This run uses the ASAP7 PDK with modified .lib files. The gates' delay, capacitance and power values were changed, so the results differ from those of the original ASAP7. The other PDK files (.lef, .gds, wire RC) are unchanged.

`src/rtl/sd_resp_receive.sv`:
```
// SD-card SPI response receiver: hunts for the start bit on MISO, then shifts in an R1 or R7/R3 response.
// Optional R1b busy wait is compiled in when SD_RESP_BUSY_WAIT_EN is defined.
module sd_resp_receive #(
    parameter int longBits    = 40,
    parameter int shortBits   = 8,
    parameter int timeoutBits = 64
) (
    input  logic                spiClock,
    input  logic                reset,
    input  logic                start,
    input  logic                longResp,
`ifdef SD_RESP_BUSY_WAIT_EN
    input  logic                busyWait,
`endif
    input  logic                miso,
    output logic [longBits-1:0] resp,
    output logic                finish,
    output logic                error
);

    localparam int HUNT_W = $clog2(timeoutBits);
    localparam int CNT_W  = $clog2(longBits + 1);

    localparam logic [HUNT_W-1:0]   HUNT_LAST  = HUNT_W'(timeoutBits - 1);
    localparam logic [CNT_W-1:0]    LONG_CNT   = CNT_W'(longBits - 1);
    localparam logic [CNT_W-1:0]    SHORT_CNT  = CNT_W'(shortBits - 1);
    localparam logic [longBits-1:0] SHORT_MASK = {{(longBits - shortBits){1'b0}}, {shortBits{1'b1}}};

`ifdef SD_RESP_BUSY_WAIT_EN
    typedef enum logic [2:0] {IDLE, HUNT, SHIFT, DONE, BUSY} state_t;
`else
    typedef enum logic [1:0] {IDLE, HUNT, SHIFT, DONE} state_t;
`endif

    state_t              state;
    state_t              state_next;
    logic                lenSel;
    logic [HUNT_W-1:0]   huntCnt;
    logic [CNT_W-1:0]    bitCnt;
    logic [longBits-1:0] shifted;
    logic                lastBit;
    logic                huntExpired;
`ifdef SD_RESP_BUSY_WAIT_EN
    logic                busySel;
`endif

    // The shift register is masked to the selected length so R1 stays right-justified.
    assign shifted     = {resp[longBits-2:0], miso} & (lenSel ? {longBits{1'b1}} : SHORT_MASK);
    assign lastBit     = (bitCnt == CNT_W'(1));
    assign huntExpired = (huntCnt == HUNT_LAST);

    always_ff @(posedge spiClock) begin
        if (reset) begin
            state <= IDLE;
        end else begin
            state <= state_next;
        end
    end

    // Dropping start always wins, even on the edge that would complete the transfer.
    always_comb begin
        state_next = state;
        case (state)
            IDLE: begin
                if (start) state_next = HUNT;
            end
            HUNT: begin
                if (!start)                  state_next = IDLE;
                else if (!miso)              state_next = SHIFT;
                else if (huntExpired)        state_next = DONE;
            end
            SHIFT: begin
                if (!start) begin
                    state_next = IDLE;
                end else if (lastBit) begin
`ifdef SD_RESP_BUSY_WAIT_EN
                    state_next = busySel ? BUSY : DONE;
`else
                    state_next = DONE;
`endif
                end
            end
`ifdef SD_RESP_BUSY_WAIT_EN
            BUSY: begin
                if (!start)     state_next = IDLE;
                else if (miso)  state_next = DONE;
            end
`endif
            DONE: begin
                if (!start) state_next = IDLE;
            end
            default: state_next = IDLE;
        endcase
    end

    always_ff @(posedge spiClock) begin
        if (reset) begin
            resp    <= '0;
            finish  <= 1'b0;
            error   <= 1'b0;
            lenSel  <= 1'b0;
            huntCnt <= '0;
            bitCnt  <= '0;
`ifdef SD_RESP_BUSY_WAIT_EN
            busySel <= 1'b0;
`endif
        end else begin
            case (state)
                IDLE: begin
                    finish <= 1'b0;
                    if (start) begin
                        lenSel  <= longResp;
                        resp    <= '0;
                        huntCnt <= '0;
                        error   <= 1'b0;
`ifdef SD_RESP_BUSY_WAIT_EN
                        busySel <= busyWait;
`endif
                    end
                end
                HUNT: begin
                    if (start) begin
                        if (!miso) begin
                            // The start bit itself is the response MSB, always zero.
                            resp   <= '0;
                            bitCnt <= lenSel ? LONG_CNT : SHORT_CNT;
                        end else if (huntExpired) begin
                            error  <= 1'b1;
                            finish <= 1'b1;
                            resp   <= '0;
                        end else begin
                            huntCnt <= huntCnt + HUNT_W'(1);
                        end
                    end
                end
                SHIFT: begin
                    if (start) begin
                        resp   <= shifted;
                        bitCnt <= bitCnt - CNT_W'(1);
`ifdef SD_RESP_BUSY_WAIT_EN
                        if (lastBit && !busySel) begin
`else
                        if (lastBit) begin
`endif
                            finish <= 1'b1;
                            error  <= 1'b0;
                        end
                    end
                end
`ifdef SD_RESP_BUSY_WAIT_EN
                BUSY: begin
                    if (start && miso) begin
                        finish <= 1'b1;
                        error  <= 1'b0;
                    end
                end
`endif
                DONE: begin
                    if (!start) finish <= 1'b0;
                end
                default: begin
                    finish <= 1'b0;
                end
            endcase
        end
    end

endmodule

```
`config.mk`:
```
export PLATFORM = asap7
export DESIGN_NAME = sd_resp_receive
export DESIGN_NICKNAME = d
export VERILOG_FILES = /design/src/rtl/sd_resp_receive.sv
export SDC_FILE = /design/constraint.sdc
export NUM_CORES = 1
export LEC_CHECK = 0
export BC_NLDM_LIB_FILES = /design/modified/asap7sc7p5t_AO_RVT_FF_nldm_211120.lib /design/modified/asap7sc7p5t_INVBUF_RVT_FF_nldm_220122.lib /design/modified/asap7sc7p5t_OA_RVT_FF_nldm_211120.lib /design/modified/asap7sc7p5t_SIMPLE_RVT_FF_nldm_211120.lib /design/modified/asap7sc7p5t_SEQ_RVT_FF_nldm_220123.lib
export BUFFER_PORTS_ARGS = -buffer_cell BUFx2_ASAP7_75t_R
export CORE_MARGIN = 0.5
export CORE_UTILIZATION = 55
export CORNER = BC
export CTS_BUF_LIST = BUFx8_ASAP7_75t_R BUFx16f_ASAP7_75t_R
export DETAILED_ROUTE_END_ITERATION = 10
export HOLD_SLACK_MARGIN = 15.0
export PLACE_DENSITY_LB_ADDON = 0.05
export SYNTH_ARGS = -nofsm -noshare
export SYNTH_HDL_FRONTEND = slang
export SYNTH_SLANG_ARGS = --single-unit
```
`constraint.sdc`:
```
# times in ps, capacitances in fF
create_clock -name spiClock -period 250 [get_ports spiClock]
set_clock_uncertainty 20 [all_clocks]
set_input_delay 25 -clock spiClock [delete_from_list [all_inputs] [get_ports spiClock]]
set_output_delay 25 -clock spiClock [all_outputs]
set_load 2 [all_outputs]
```
`asap7_excerpts/config.mk`:
```
# From asap7/config.mk (excerpt)
# A value set with ?= is a default, which the design's own settings replace.
export DONT_USE_CELLS          = *x1p*_ASAP7* *xp*_ASAP7*
export DONT_USE_CELLS          += SDF* ICG*
export MIN_ROUTING_LAYER       ?= M2
export MIN_CLK_ROUTING_LAYER   ?= M4
export MAX_ROUTING_LAYER       ?= M7
```
`asap7_excerpts/tech.lef`:
```
# From asap7/lef/asap7_tech_1x_201209.lef (excerpt)
LAYER M2
  TYPE ROUTING ;
  DIRECTION HORIZONTAL ;
  WIDTH 0.018 ;
  PITCH 0.045 0.036 ;
END M2
LAYER M3
  TYPE ROUTING ;
  DIRECTION VERTICAL ;
  PITCH 0.036 ;
  WIDTH 0.018 ;
END M3
LAYER M4
  TYPE ROUTING ;
  DIRECTION HORIZONTAL ;
  PITCH 0.048 ;
  WIDTH 0.024 ;
END M4
LAYER M5
  TYPE ROUTING ;
  DIRECTION VERTICAL ;
  PITCH 0.048 ;
  WIDTH 0.024 ;
END M5
LAYER M6
  TYPE ROUTING ;
  DIRECTION HORIZONTAL ;
  PITCH 0.064 ;
  WIDTH 0.032 ;
END M6
LAYER M7
  TYPE ROUTING ;
  DIRECTION VERTICAL ;
  PITCH 0.064 ;
  WIDTH 0.032 ;
  TYPE ROUTING ;
  DIRECTION VERTICAL ;
END M7
# From asap7/lef/asap7sc7p5t_28_R_1x_220121a.lef (excerpt)
SITE asap7sc7p5t
  CLASS CORE ;
  SIZE 0.054 BY 0.270 ;
END asap7sc7p5t
```
`asap7_excerpts/setRC.tcl`:
```
# From asap7/setRC.tcl (excerpt)
# kohm/um and fF/um, for estimates until the routed wires are extracted.
set_layer_rc -layer M2 -resistance 4.62311E-02 -capacitance 1.84542E-01
set_layer_rc -layer M3 -resistance 3.63251E-02 -capacitance 1.53955E-01
set_layer_rc -layer M4 -resistance 2.03083E-02 -capacitance 1.89434E-01
set_layer_rc -layer M5 -resistance 1.93005E-02 -capacitance 1.71593E-01
set_layer_rc -layer M6 -resistance 1.18619E-02 -capacitance 1.76146E-01
set_layer_rc -layer M7 -resistance 1.25311E-02 -capacitance 1.47030E-01
set_wire_rc -signal -resistance 3.23151E-02 -capacitance 1.73323E-01
set_wire_rc -clock -resistance 5.13971E-02 -capacitance 1.44549E-01
```
`asap7_excerpts/modified/cells.lib`:
```
/* modified .lib (not the original values) */
/* An excerpt, not the whole library; the values are the modified ones that the flow read. Cells:
   for some kinds of gate, the type with the most instances after synthesis of the first run. It
   also covers part of the worst setup path after layout of the first run. Some of that path's arcs
   have their delay table, with only the index points near the path's slews and loads. Where several
   tables fit an arc's edges, the slowest sets its delay; tables that set no delay on this path are
   left out. Further tables are examples, with their first few index points only. Units and nominal
   conditions, the same in each file, are given once. Everything else is left out. */
/* /design/modified/asap7sc7p5t_AO_RVT_FF_nldm_211120.lib (modified) */
library (asap7sc7p5t_AO_RVT_FF_nldm_211120) {
  delay_model : table_lookup;
  capacitive_load_unit (1,ff);
  leakage_power_unit : "1pW";
  time_unit : "1ps";
  voltage_unit : "1V";
  nom_voltage : 0.77;
  lu_table_template (delay_template_7x7_x1) {
    variable_1 : input_net_transition;
    variable_2 : total_output_net_capacitance;
  }
  cell (AOI21x1_ASAP7_75t_R) {
    area : 0.11664;
    leakage_power () {
      value : 59.7865;
    }
    pin (Y) {
      direction : output;
      function : "(!A1 * !B) + (!A2 * !B)";
      max_capacitance : 23.04;
      timing () {
        related_pin : "A1";
        timing_sense : negative_unate;
        timing_type : combinational;
        cell_rise (delay_template_7x7_x1) {
          index_1 ("5, 10, 20");
          index_2 ("0.36, 0.72, 1.44");
          values ( \
            "4.71483, 5.53345, 7.09321", \
            "5.4576, 6.36765, 7.95443", \
            "6.47382, 7.52171, 9.39255" \
          );
        }
      }
    }
    pin (A1) {
      direction : input;
      capacitance : 1.02903;
    }
    pin (A2) {
      direction : input;
      capacitance : 0.904509;
    }
    pin (B) {
      direction : input;
      capacitance : 1.03054;
    }
  }
}
/* /design/modified/asap7sc7p5t_INVBUF_RVT_FF_nldm_220122.lib (modified) */
library (asap7sc7p5t_INVBUF_RVT_FF_nldm_211120) {
  lu_table_template (delay_template_7x7_x1) {
    variable_1 : input_net_transition;
    variable_2 : total_output_net_capacitance;
  }
  cell (BUFx2_ASAP7_75t_R) {
    area : 0.0729;
    leakage_power () {
      value : 61.7548;
    }
    pin (Y) {
      direction : output;
      function : "A";
      max_capacitance : 92.16;
    }
    pin (A) {
      direction : input;
      capacitance : 0.461634;
    }
  }
  cell (BUFx6f_ASAP7_75t_R) {
    area : 0.1458;
    pin (Y) {
      direction : output;
      function : "A";
      max_capacitance : 184.32;
      timing () {
        related_pin : "A";
        timing_sense : positive_unate;
        timing_type : combinational;
        cell_fall (delay_template_7x7_x1) {
          index_1 ("20, 40");
          index_2 ("5.76, 11.52, 23.04");
          values ( \
            "24.2335, 27.8653, 34.3635", \
            "30.2706, 34.0708, 40.7092" \
          );
        }
      }
    }
    pin (A) {
      direction : input;
      capacitance : 1.06653;
    }
  }
  cell (INVx1_ASAP7_75t_R) {
    area : 0.04374;
    leakage_power () {
      value : 34.5732;
    }
    pin (Y) {
      direction : output;
      function : "!A";
      max_capacitance : 46.08;
      timing () {
        related_pin : "A";
        timing_sense : negative_unate;
        timing_type : combinational;
        cell_fall (delay_template_7x7_x1) {
          index_1 ("40, 80");
          index_2 ("0.72, 1.44, 2.88, 5.76");
          values ( \
            "12.2498, 17.0519, 24.4895, 35.6974", \
            "15.204, 21.6477, 31.4675, 46.6712" \
          );
        }
      }
    }
    pin (A) {
      direction : input;
      capacitance : 0.69739;
    }
  }
}
/* /design/modified/asap7sc7p5t_OA_RVT_FF_nldm_211120.lib (modified) */
library (asap7sc7p5t_OA_RVT_FF_nldm_211120) {
  lu_table_template (delay_template_7x7_x1) {
    variable_1 : input_net_transition;
    variable_2 : total_output_net_capacitance;
  }
  power_lut_template (power_template_7x7_x1) {
    variable_1 : input_transition_time;
    variable_2 : total_output_net_capacitance;
  }
  cell (OA211x2_ASAP7_75t_R) {
    area : 0.11664;
    pin (Y) {
      direction : output;
      function : "(A1 * B * C) + (A2 * B * C)";
      max_capacitance : 92.16;
      timing () {
        related_pin : "B";
        timing_sense : positive_unate;
        timing_type : combinational;
        when : "(A1 * A2 * C)";
        cell_fall (delay_template_7x7_x1) {
          index_1 ("20, 40");
          index_2 ("5.76, 11.52, 23.04");
          values ( \
            "33.2176, 40.0104, 52.3046", \
            "39.3092, 46.0583, 58.2092" \
          );
        }
      }
    }
    pin (A1) {
      direction : input;
      capacitance : 0.633164;
    }
    pin (A2) {
      direction : input;
      capacitance : 0.66739;
    }
    pin (B) {
      direction : input;
      capacitance : 0.51131;
    }
    pin (C) {
      direction : input;
      capacitance : 0.523295;
    }
  }
  cell (OA21x2_ASAP7_75t_R) {
    area : 0.10206;
    leakage_power () {
      value : 75.7715;
    }
    pin (Y) {
      direction : output;
      function : "(A1 * B) + (A2 * B)";
      max_capacitance : 92.16;
      timing () {
        related_pin : "A1";
        timing_sense : positive_unate;
        timing_type : combinational;
        cell_fall (delay_template_7x7_x1) {
          index_1 ("5, 10, 20, 40, 80");
          index_2 ("1.44, 2.88");
          values ( \
            "14.9501, 17.1375", \
            "15.8889, 18.0718", \
            "17.8241, 20.0002", \
            "20.8832, 23.1299", \
            "25.5293, 27.8971" \
          );
        }
      }
      internal_power () {
        related_pin : "B";
        when : "(!A1 * A2)";
        rise_power (power_template_7x7_x1) {
          index_1 ("5, 10");
          index_2 ("1.44, 2.88, 5.76");
          values ( \
            "0.386925, 0.404831, 0.424785", \
            "0.376411, 0.393129, 0.414143" \
          );
        }
      }
    }
    pin (A1) {
      direction : input;
      capacitance : 0.723478;
    }
    pin (A2) {
      direction : input;
      capacitance : 0.758733;
    }
    pin (B) {
      direction : input;
      capacitance : 0.744496;
    }
  }
}
/* /design/modified/asap7sc7p5t_SIMPLE_RVT_FF_nldm_211120.lib (modified) */
library (asap7sc7p5t_SIMPLE_RVT_FF_nldm_250407) {
  lu_table_template (delay_template_7x7) {
    variable_1 : input_net_transition;
    variable_2 : total_output_net_capacitance;
  }
  power_lut_template (power_template_7x7) {
    variable_1 : input_transition_time;
    variable_2 : total_output_net_capacitance;
  }
  cell (AND5x1_ASAP7_75t_R) {
    area : 0.11664;
    cell_leakage_power : 60.8791;
    leakage_power () {
      value : 60.8791;
    }
    pin (Y) {
      direction : output;
      function : "(A * B * C * D * E)";
      max_capacitance : 368.64;
      timing () {
        related_pin : "A";
        timing_sense : positive_unate;
        timing_type : combinational;
        cell_rise (delay_template_7x7) {
          index_1 ("5, 10, 20");
          index_2 ("5.76, 11.52");
          values ( \
            "47.9746, 67.7315", \
            "49.4027, 69.1456", \
            "52.5283, 72.2904" \
          );
        }
      }
      internal_power () {
        related_pin : "E";
        rise_power (power_template_7x7) {
          index_1 ("5, 10");
          index_2 ("5.76, 11.52, 23.04");
          values ( \
            "0.421977, 0.423939, 0.413507", \
            "0.415249, 0.415965, 0.408408" \
          );
        }
      }
    }
    pin (A) {
      direction : input;
      capacitance : 0.616701;
    }
    pin (B) {
      direction : input;
      capacitance : 0.567933;
    }
    pin (C) {
      direction : input;
      capacitance : 0.566392;
    }
    pin (D) {
      direction : input;
      capacitance : 0.566041;
    }
    pin (E) {
      direction : input;
      capacitance : 0.610841;
    }
  }
  cell (NAND2x1_ASAP7_75t_R) {
    area : 0.08748;
    cell_leakage_power : 59.1485;
    leakage_power () {
      value : 59.1485;
    }
    pin (Y) {
      direction : output;
      function : "(!A) + (!B)";
      max_capacitance : 46.08;
      timing () {
        related_pin : "A";
        timing_sense : negative_unate;
        timing_type : combinational;
        cell_rise (delay_template_7x7) {
          index_1 ("5, 10");
          index_2 ("0.72, 1.44, 2.88");
          values ( \
            "11.1671, 14.0504, 19.655", \
            "13.5273, 16.4278, 22.0706" \
          );
        }
      }
    }
    pin (A) {
      direction : input;
      capacitance : 0.884764;
    }
    pin (B) {
      direction : input;
      capacitance : 0.886051;
    }
  }
  cell (NOR2x1_ASAP7_75t_R) {
    area : 0.08748;
    cell_leakage_power : 61.011;
    leakage_power () {
      value : 61.011;
    }
    pin (Y) {
      direction : output;
      function : "(!A * !B)";
      max_capacitance : 46.08;
      timing () {
        related_pin : "A";
        timing_sense : negative_unate;
        timing_type : combinational;
        cell_rise (delay_template_7x7) {
          index_1 ("5, 10, 20");
          index_2 ("0.72, 1.44, 2.88");
          values ( \
            "7.89409, 10.0919, 14.3906", \
            "9.31204, 11.58, 15.9002", \
            "11.1388, 13.8429, 18.6433" \
          );
        }
      }
    }
    pin (A) {
      direction : input;
      capacitance : 1.08944;
    }
    pin (B) {
      direction : input;
      capacitance : 1.10419;
    }
  }
  cell (OR3x1_ASAP7_75t_R) {
    area : 0.08748;
    cell_leakage_power : 55.3331;
    leakage_power () {
      value : 55.3331;
    }
    pin (Y) {
      direction : output;
      function : "(A) + (B) + (C)";
      max_capacitance : 46.08;
      timing () {
        related_pin : "A";
        timing_sense : positive_unate;
        timing_type : combinational;
        cell_rise (delay_template_7x7) {
          index_1 ("5, 10");
          index_2 ("0.72, 1.44, 2.88");
          values ( \
            "9.28654, 11.2215, 14.8482", \
            "10.5947, 12.5321, 16.1658" \
          );
        }
      }
    }
    pin (A) {
      direction : input;
      capacitance : 0.719065;
    }
    pin (B) {
      direction : input;
      capacitance : 0.674506;
    }
    pin (C) {
      direction : input;
      capacitance : 0.710895;
    }
  }
  cell (XNOR2x2_ASAP7_75t_R) {
    area : 0.16038;
    cell_leakage_power : 174.432;
    leakage_power () {
      value : 174.432;
    }
    pin (Y) {
      direction : output;
      function : "(A * B) + (!A * !B)";
      max_capacitance : 92.16;
      timing () {
        related_pin : "A";
        timing_sense : non_unate;
        timing_type : combinational;
        cell_rise (delay_template_7x7) {
          index_1 ("5, 10, 20");
          index_2 ("1.44, 2.88");
          values ( \
            "17.8324, 19.7823", \
            "18.826, 20.7806", \
            "20.5651, 22.5172" \
          );
        }
      }
    }
    pin (A) {
      direction : input;
      capacitance : 1.27704;
    }
    pin (B) {
      direction : input;
      capacitance : 1.19692;
    }
  }
}
/* /design/modified/asap7sc7p5t_SEQ_RVT_FF_nldm_220123.lib (modified) */
library (asap7sc7p5t_SEQ_RVT_FF_nldm_220123) {
  lu_table_template (delay_template_7x7) {
    variable_1 : input_net_transition;
    variable_2 : total_output_net_capacitance;
  }
  power_lut_template (passive_power_template_7x1) {
    variable_1 : input_transition_time;
  }
  cell (DFFHQNx1_ASAP7_75t_R) {
    area : 0.2916;
    leakage_power () {
      value : 111.517;
    }
    pin (QN) {
      direction : output;
      function : "IQN";
      max_capacitance : 46.08;
      timing () {
        related_pin : "CLK";
        timing_sense : non_unate;
        timing_type : rising_edge;
        cell_rise (delay_template_7x7) {
          index_1 ("5, 10, 20");
          index_2 ("5.76, 11.52, 23.04");
          values ( \
            "61.4629, 80.4533, 116.637", \
            "63.3191, 82.325, 118.495", \
            "66.3887, 85.3775, 121.558" \
          );
        }
      }
    }
    pin (CLK) {
      direction : input;
      capacitance : 0.443708;
      internal_power () {
        when : "(!D * !QN)";
        fall_power (passive_power_template_7x1) {
          index_1 ("5, 10");
          values ( \
            "0.788333, 0.78197" \
          );
        }
      }
    }
    pin (D) {
      direction : input;
      capacitance : 0.528147;
    }
    ff (IQN,IQNN) {
      clocked_on : "CLK";
      next_state : "!D";
    }
  }
}
```
(results with the modified .lib)
# Yosys cells after proc, flatten, opt, wreduce, memory -nomap -nowiden
# Cells that the tools add are included.
[totals]
in_bits = 5
reg_bits = 57
wordCells = 74
output_inout_bits = 42
[classes]
eq_ne = 17
n_reduce_logical = 11
n_bitwise = 1
n_addsub = 2
muxes = 36
[op_table]
columns = ["cell", "count"]
rows = [
  ["40-bit 2-to-1 mux", 6],
  ["40-bit case mux with 3 select lines", 1],
  ["6-bit 2-to-1 mux", 8],
  ["40-bit AND", 1],
  ["6-bit case mux with 2 select lines", 2],
  ["2-bit != test (second input constant)", 9],
  ["2-bit 2-to-1 mux", 7],
  ["5-bit AND reduction", 2],
  ["1-bit 2-to-1 mux", 9],
  ["2-bit case mux with 4 select lines", 1],
  ["4-bit AND reduction", 2],
  ["7-bit AND reduction", 1],
  ["6-bit by 1-bit adder with 6-bit output (second input constant)", 1],
  ["6-bit by 1-bit == test with 1-bit output (second input constant)", 1],
  ["6-bit == test (second input constant)", 1],
  ["3-bit != test (second input constant)", 2],
  ["6-bit AND reduction", 1],
  ["6-bit by 1-bit subtractor with 6-bit output (second input constant)", 1],
  ["2-bit == test (second input constant)", 2],
  ["4-bit != test (second input constant)", 1],
  ["1-bit case mux with 4 select lines", 1],
  ["2-bit nonzero test", 2],
  ["1-bit case mux with 3 select lines", 1],
  ["3-bit nonzero test", 1],
  ["3 further kinds", 3],
]

# Longest topological paths before layout
# Gate-level depths: netlist of the first run.
[depth]
ltp_word = 5
mapped_depth = 6
ltp_nobuf = 4

# Worst setup path before layout of the first run
# No wires, ideal clock.
[synth_path]
path_type = "register to register"
start = "register state[1]"
end = "register resp[15]"
arrival_time_ps = 173.1
path_stages_with_launch = 5
path_buffers = 1
slack_ps = 39.1
path_cell_list = "DFFHQNx1 -> INVx1 -> BUFx2 -> AND5x1 -> OA21x2"
[synth_between]
elab_chain_len = 3
elab_cells_between_ends = 10
classes_between = "eq/ne: 6; mux: 1; reduce/logical: 3"
[synth_lines]
columns = ["element", "line_no", "text"]
rows = [
  ["start: declaration", "35", "state_t state;"],
  ["start signal: assignment", "56", "state <= state_next;"],
  ["2-bit by 1-bit == test with 1-bit output (tied with other cells)", "108", "case (state)"],
  ["3-bit != test (no line) (tied with other cells)", "n/a", ""],
  ["5-bit AND reduction (no line)", "n/a", ""],
  ["end signal: assignment", "138", "resp <= shifted;"],
  ["end: declaration", "16", "output logic [longBits-1:0] resp,"],
]
# Several ways; a longest one is shown, not always the timed one.
# A chain may end at the register's enable or synchronous reset.

# Worst setup path in the final report of the first run
[layout_path]
start = "register state[0]"
end = "register resp[35]"
# Same word-level chain as after synthesis.

# The excerpt's cells in the synthesized netlist of the first run
[synth_cell_usage]
columns = ["cell", "count", "total_area_um2"]
rows = [
  ["OA21x2", 84, 8.573],
  ["INVx1", 59, 2.581],
  ["DFFHQNx1", 57, 16.621],
  ["AND5x1", 34, 3.966],
  ["BUFx2", 18, 1.312],
  ["NOR2x1", 12, 1.050],
  ["OA211x2", 7, 0.816],
  ["OR3x1", 7, 0.612],
  ["BUFx6f", 6, 0.875],
  ["NAND2x1", 5, 0.437],
  ["XNOR2x2", 4, 0.642],
  ["AOI21x1", 3, 0.350],
  ["types not in the excerpt (19)", 47, 5.249],
  ["all cells", 343, 43.084],
]

# Cell delays on the worst setup path of the routed design of the first run
# With extracted wires. A load is pins plus wire; the timer also models wire resistance, so a delay can differ from the table's value at that load.
[layout_path_start]
path_type = "register to register"
launch_clock_arrival_ps = 51.4
[layout_arcs]
columns = ["cell", "pins", "edge_in_out", "input_wire_delay_ps", "input_transition_ps", "fanout", "output_load_fF", "cell_delay_ps"]
rows = [
  ["DFFHQNx1", "CLK -> QN", "rise -> rise", 0.0, 12.8, 8, 6.22, 65.5],
  ["INVx1", "A -> Y", "rise -> fall", 0.3, 54.3, 3, 1.74, 20.4],
  ["OA211x2", "B -> Y", "fall -> fall", 0.2, 26.6, 14, 12.77, 42.5],
  ["BUFx6f", "A -> Y", "fall -> fall", 0.7, 36.1, 16, 13.80, 32.8],
  ["OA21x2", "A1 -> Y", "fall -> fall", 3.4, 25.2, 1, 0.87, 17.8],
  ["OA21x2", "A1 -> Y", "fall -> fall", 0.0, 7.2, 1, 0.61, 14.1],
]
[layout_capture]
arrival_time_ps = 249.2
required_ps = 276.9
slack_ps = 27.7

(results with the modified .lib)
==> impl_metrics.json, run 1 <==
{
  "grt_pass1_wl_um": 1280,
  "tightest_slew_ps": 78.9,
  "status": "finished clean",
  "io_pins": 47,
  "viasPerCell": 6.71,
  "hp-class": "in2reg",
  "yosys.area_share.simple_pct": 20.0,
  "grt-ovfl-total": 0,
  "arrival_ps": 249,
  "leakagePower_uw": 0.0258,
  "port_buffers": 46,
  "syn_inst": 343,
  "post-place-ws_ps": 27.3,
  "cap_violations": 0,
  "hold_viol": 0,
  "syn_avg_cell_area_um2": 0.126,
  "die_area_um2": 97.0,
  "slew-limit-headroom_pct": 75.3,
  "floorplan.rows": 32,
  "ant_nets": 0,
  "dr.first_iter.drc_count": 68,
  "drive_above_1_share_pct": 48.7,
  "rsz0062_at_grt": "false",
  "crit_buf_inv": 2,
  "layout.nets": 398,
  "yosysUniqueCellTypes": 31,
  "crit_chain": "INVx1 -> OA211x2 -> BUFx6f -> OA21x2 -> OA21x2",
  "start_util_pct": 56.7,
  "use_m3_pct": 18.8,
  "total_power_uw": 869,
  "first_global_vias": 2904,
  "drc_errors": 0,
  "fp.coreArea_um2": 76.0,
  "cp_slowest_cell": "DFFHQNx1",
  "wl_um": 757,
  "cp_top_family": "compound AO/OA/AOI/OAI gates",
  "dp.final_hpwl_um": 490,
  "grt.m4_usage_pct": 3.63,
  "setup_violations": 0,
  "cts_buffers": 9,
  "yosysTopAreaCell": "DFFHQNx1",
  "crit_type": "reg2reg",
  "ys_seq_elements": 57,
  "grt-busiest-layer": "M2",
  "synthesis.nets": 348,
  "cts_setup_buffers": 0,
  "synth_compound_area_share_pct": 25.5,
  "required_ps": 277,
  "synth-adder-area-share_pct": 0,
  "die_height_um": 9.85,
  "setup_tns_ps": 0,
  "fmax_ghz": 4.50,
  "cp_common_cell": "OA21x2",
  "netlist.area_leader.share_pct": 38.6,
  "netlist_area_um2": 43.1,
  "num_antenna_cells": 0,
  "die_x_um": 9.85,
  "synth_comb_area_leader": "compound AO/OA/AOI/OAI gates",
  "final_area_um2": 49.5,
  "ys.flop_type": "DFFHQNx1",
  "endpoint_kind": "flop",
  "placed_cell_area_um2": 46.6,
  "clkTransAtPathRegs_ps": 13,
  "clk_root_buffer_cell": "BUFx8",
  "use_m2_pct": 23.6,
  "ir_worst_vdd_mv": 5.03,
  "ys_top_cells_by_count": "OA21x2 (84), INVx1 (59), DFFHQNx1 (57)",
  "htreeDepth": 3,
  "num_vias": 3099,
  "async_flop_share_pct": 0,
  "power.density_nw_per_um2": 17600,
  "setup_ws_ps": 27.7,
  "tritoncts": "built",
  "cts.sinks": 57,
  "period_needed_ps": 222,
  "dr.pass1.iters": 4,
  "clk_latency_ps": 52,
  "globalplace.congestion": 0.516,
  "fin_util_pct": 65.1,
  "syn_to_final_growth_pct": 14.9,
  "start_kind": "flop",
  "wl_per_cell_um": 1.64,
  "ys_seq_area_share_pct": 38.6,
  "drv_slew": 0,
  "synthXorXnorAreaFrac_pct": 1.86,
  "fill_cells": 418,
  "synth_area_leaders": "DFFHQNx1 (39%), OA21x2 (20%), AND5x1 (9.2%)",
  "crit_path_max_incr_delay_ps": 66,
  "globalRouteTotalUtil_pct": 10.1,
  "worstPathMaxFanout": 16,
  "cts_buffer_depth": 2,
  "synth-warning-count": 1,
  "grt_max_degree": 42,
  "yosysMostFrequentCell": "OA21x2",
  "fin_crit_sh_pct": 88.9
}
-- layer usage --
metal	part of all wire, %	wire [µm]
M3	47	359
M2	40	306
M7	0	0
M6	0	0
M4	8.6	65
M5	3.4	26
-- layout by cell type, fill, tap and decap left out, drive strengths merged --
master,n
AND2,2
AND3,6
AND4,4
AND5,34
AO21,3
AO221,1
AOI21,3
BUF,85
DFFHQN,57
INV,66
NAND2,5
NAND3,2
NOR2,12
NOR3,1
OA21,84
OA211,7
OA221,1
OAI21,4
OAI22,1
OR2,2
OR3,9
OR4,2
OR5,2
XNOR2,4
XOR2,1
-- path summary, 6_finish.rpt --
path,cells after the start,end,start,slack (ps)
worst min-delay path,4,huntCnt[0],miso,18
worst min register to register,1,huntCnt[5],huntCnt[5],26
worst max register to register,5,resp[35],state[0],28
worst max-delay path,5,resp[35],state[0],28
-- cell type report --
cell class	instances	area, µm²	share of cell area [%]
flip-flops and latches	57	16.6	33.6
clock inverters	7	0.365	0.736
well taps	64	1.87	3.77
clock buffers	9	1.57	3.18
repair buffers	76	6.08	12.3
multi-input cells	190	20.4	41.2
inverters	59	2.58	5.21
-- metrics by stage --
stage | hold WS [ps] | std cells
after global routing | 17.4 | 462
final | 17.9 | 462
after global placement | 22.2 | 433
after CTS | 16.6 | 462
after detailed placement | 22.0 | 433
after floorplan | 15.8 | 343
-- tightest hold or removal path: stages --
cell and delay [ps]:
BUFx2 14, BUFx2 24, AND5x1 26, OA21x2 14
-- cell families after synthesis --
group,Yosys count
AOI/OAI and AO/OA,104
buffers and inverters,96
and+or+nand+nor,81
DFF,57
xor gates and xnor gates,5
-- registers in the layout (all words and copies together), names as in the netlist --
signal / flops
lenSel: 1
bitCnt: 6
state: 2
finish: 1
error: 1
resp: 40
huntCnt: 6
-- power breakdown --
part / leakage, µW / internal, µW / switching, µW
sequential: 0.00695 / 374 / 2.19
combinational: 0.0177 / 30.0 / 36.1
clock: 0.00116 / 308 / 119
-- repair_timing --
action / CTS / global route
hold endpoints to repair: 16 / 0
gates resized for setup: 0 / 0
hold buffers: 13 / 0
setup endpoints to repair: 0 / 0
(Power assumes the default switching activity.)
==> inputs of run 2 (changes only) <==
--- a/config.mk
+++ b/config.mk
@@ -8,7 +8,7 @@
 export BC_NLDM_LIB_FILES = /design/modified/asap7sc7p5t_AO_RVT_FF_nldm_211120.lib /design/modified/asap7sc7p5t_INVBUF_RVT_FF_nldm_220122.lib /design/modified/asap7sc7p5t_OA_RVT_FF_nldm_211120.lib /design/modified/asap7sc7p5t_SIMPLE_RVT_FF_nldm_211120.lib /design/modified/asap7sc7p5t_SEQ_RVT_FF_nldm_220123.lib
 export BUFFER_PORTS_ARGS = -buffer_cell BUFx2_ASAP7_75t_R
 export CORE_MARGIN = 0.5
-export CORE_UTILIZATION = 55
+export CORE_UTILIZATION = 58
 export CORNER = BC
 export CTS_BUF_LIST = BUFx8_ASAP7_75t_R BUFx16f_ASAP7_75t_R
 export DETAILED_ROUTE_END_ITERATION = 10
(results with the modified .lib)
==> run 2 against run 1 <==
Net effect:
- clock power increased by 14%
- global-route usage increased by 0.76 points
- hold slack improved by 0.99 ps
- via count increased by 3.3%
- setup slack got worse by 1.2 ps
- critical path type unchanged
- critical endpoint is now resp[15]
- largest power group unchanged
==> impl_metrics.json, run 2 (synthesis results as in run 1) <==
{
  "floorplan.rows": 31,
  "setup_tns_ps": 0,
  "critPathLaunch": "huntCnt[4]",
  "layout.nets": 400,
  "wl_per_cell_um": 1.67,
  "die_area_um2": 92.5,
  "worstPathMaxFanout": 12,
  "num_vias": 3201,
  "topRoutingLayerUsed": "M5",
  "top_register": "resp",
  "min-delay-start": "miso",
  "io_pins": 47,
  "timing.rr.start": "huntCnt[4]",
  "required_ps": 277,
  "drv_slew": 0,
  "reg_top3": "resp (40), bitCnt (6), huntCnt (6)",
  "crit_type": "reg2reg",
  "p_int_uw": 777,
  "die_x_um": 9.62,
  "period_needed_ps": 224,
  "drc_errors": 0,
  "swShare_pct": 16.8,
  "fin_crit_sh_pct": 89.4,
  "viasPerCell": 6.94,
  "tritoncts": "built",
  "grt-ovfl-total": 0,
  "pwr-share-clk_pct": 52.2,
  "timing.hold.ws_ps": 18.9,
  "clkTransAtPathRegs_ps": 13,
  "switchingPower_uw": 157,
  "placed_cell_area_um2": 46.9,
  "tightest_slew_ps": 78.2,
  "fp.coreArea_um2": 71.4,
  "leakagePower_uw": 0.0262,
  "final_area_um2": 49.9,
  "setup_violations": 0,
  "clk_root_buffer_cell": "BUFx8",
  "dp.final_hpwl_um": 505,
  "status": "finished clean",
  "globalplace.congestion": 0.508,
  "route.layer.m2.wl_um": 322,
  "crit_chain": "OR3x2 -> OA211x2 -> BUFx3 -> OA21x2 -> OA21x2",
  "crit_path_max_incr_delay_ps": 61,
  "port_buffers": 46,
  "cts-resized-gates": 0,
  "largest_reg_flops": 40,
  "wl_m4_um": 58,
  "cp_slowest_cell": "DFFHQNx1",
  "seqPwrFrac_pct": 40.3,
  "ir_worst_vdd_mv": 5.57,
  "drive_above_1_share_pct": 49.6,
  "layout_commonest_cell": "OA21x2",
  "cts_buffer_depth": 2,
  "clk_latency_ps": 52,
  "globalRouteTotalUtil_pct": 10.9,
  "endpoint_kind": "flop",
  "dr.pass1.iters": 4,
  "cts_buffers": 9,
  "die_height_um": 9.62,
  "combPwrFrac_pct": 7.5,
  "start_util_pct": 60.3,
  "start_kind": "flop",
  "cts.sinks": 57,
  "first_global_vias": 2827,
  "cp_common_cell": "OA21x2",
  "fmax_ghz": 4.47,
  "power.density_nw_per_um2": 18700,
  "grt_max_degree": 33,
  "hold_viol": 0,
  "slew-limit-headroom_pct": 75.5,
  "arrival_ps": 251,
  "htreeDepth": 3,
  "layout_common_cells": "OA21x2 (84), INVx1 (59), BUFx2 (58)",
  "rsz0062_at_grt": "false",
  "wl_m3_um": 362,
  "dr.first_iter.drc_count": 75,
  "wl_um": 770,
  "syn_to_final_growth_pct": 15.9,
  "cap_violations": 0,
  "num_antenna_cells": 0,
  "hp-class": "in2reg",
  "grt_pass1_wl_um": 1270,
  "ant_nets": 0
}
-- run 2: cell types whose count changed in the layout (fill, tap and decap cells not counted), sizes merged --
cell,change
BUF,+4
INV,-3
-- run 2: metal layers --
layer / vias up / track usage (%)
M4: 38 / 2.61
M1: 1292 / -
M7: - / 0
M2: 1697 / 26.8
M5: 0 / 3.66
M6: 0 / 0
M3: 174 / 20.2
-- run 2: worst paths after layout --
check                                  end  depth (start not counted)  slack, ps
worst max-delay path              resp[15]                          5         26
worst min-delay path            huntCnt[0]                          4         19
worst max register to register    resp[15]                          5         26
worst min register to register  huntCnt[5]                          1         26
-- run 2: power by group through the flow --
stage / logic, µW / clock network [µW] / registers, µW
after global placement: 63.8 / 0 / 389
final: 70.5 / 487 / 376
after CTS: 70.0 / 489 / 377
after floorplan: 62.8 / 0 / 388
after global routing: 72.6 / 500 / 376
after detailed placement: 63.9 / 0 / 389
-- run 2: final cells by class --
type | instances | area, µm²
Clock buffer | 11 | 1.92
Fill cell | 395 | 21.5
Timing Repair Buffer | 78 | 6.33
Clock inverter | 4 | 0.233
Sequential cell | 57 | 16.6
Inverter | 59 | 2.60
Multi-Input combinational cell | 190 | 20.4
Tap cell | 62 | 1.81
-- run 2: critical path: cells and delay by family (launching register included) --
family	cells	cell delay [ps]
compound gates	3	66
flops	1	61
buf+inv	1	35
simple gates	1	34
-- run 2: metrics by stage --
stage	std cells	utilization (%)	worst slack, ps	power (µW)
6_report	461	69.9	26.5	934
5_1_grt	461	69.9	22.3	949
4_1_cts	461	69.9	28.2	936
3_5_place_dp	434	65.7	29.0	453
3_3_place_gp	434	65.7	30.5	452
2_1_floorplan	343	-	39.1	451
-- run 2: what timing repair did --
item / 4_1_cts / 5_1_grt
hold buffers: 12 / 0
setup buffers: 0 / 0
hold endpoints to repair: 20 / 0
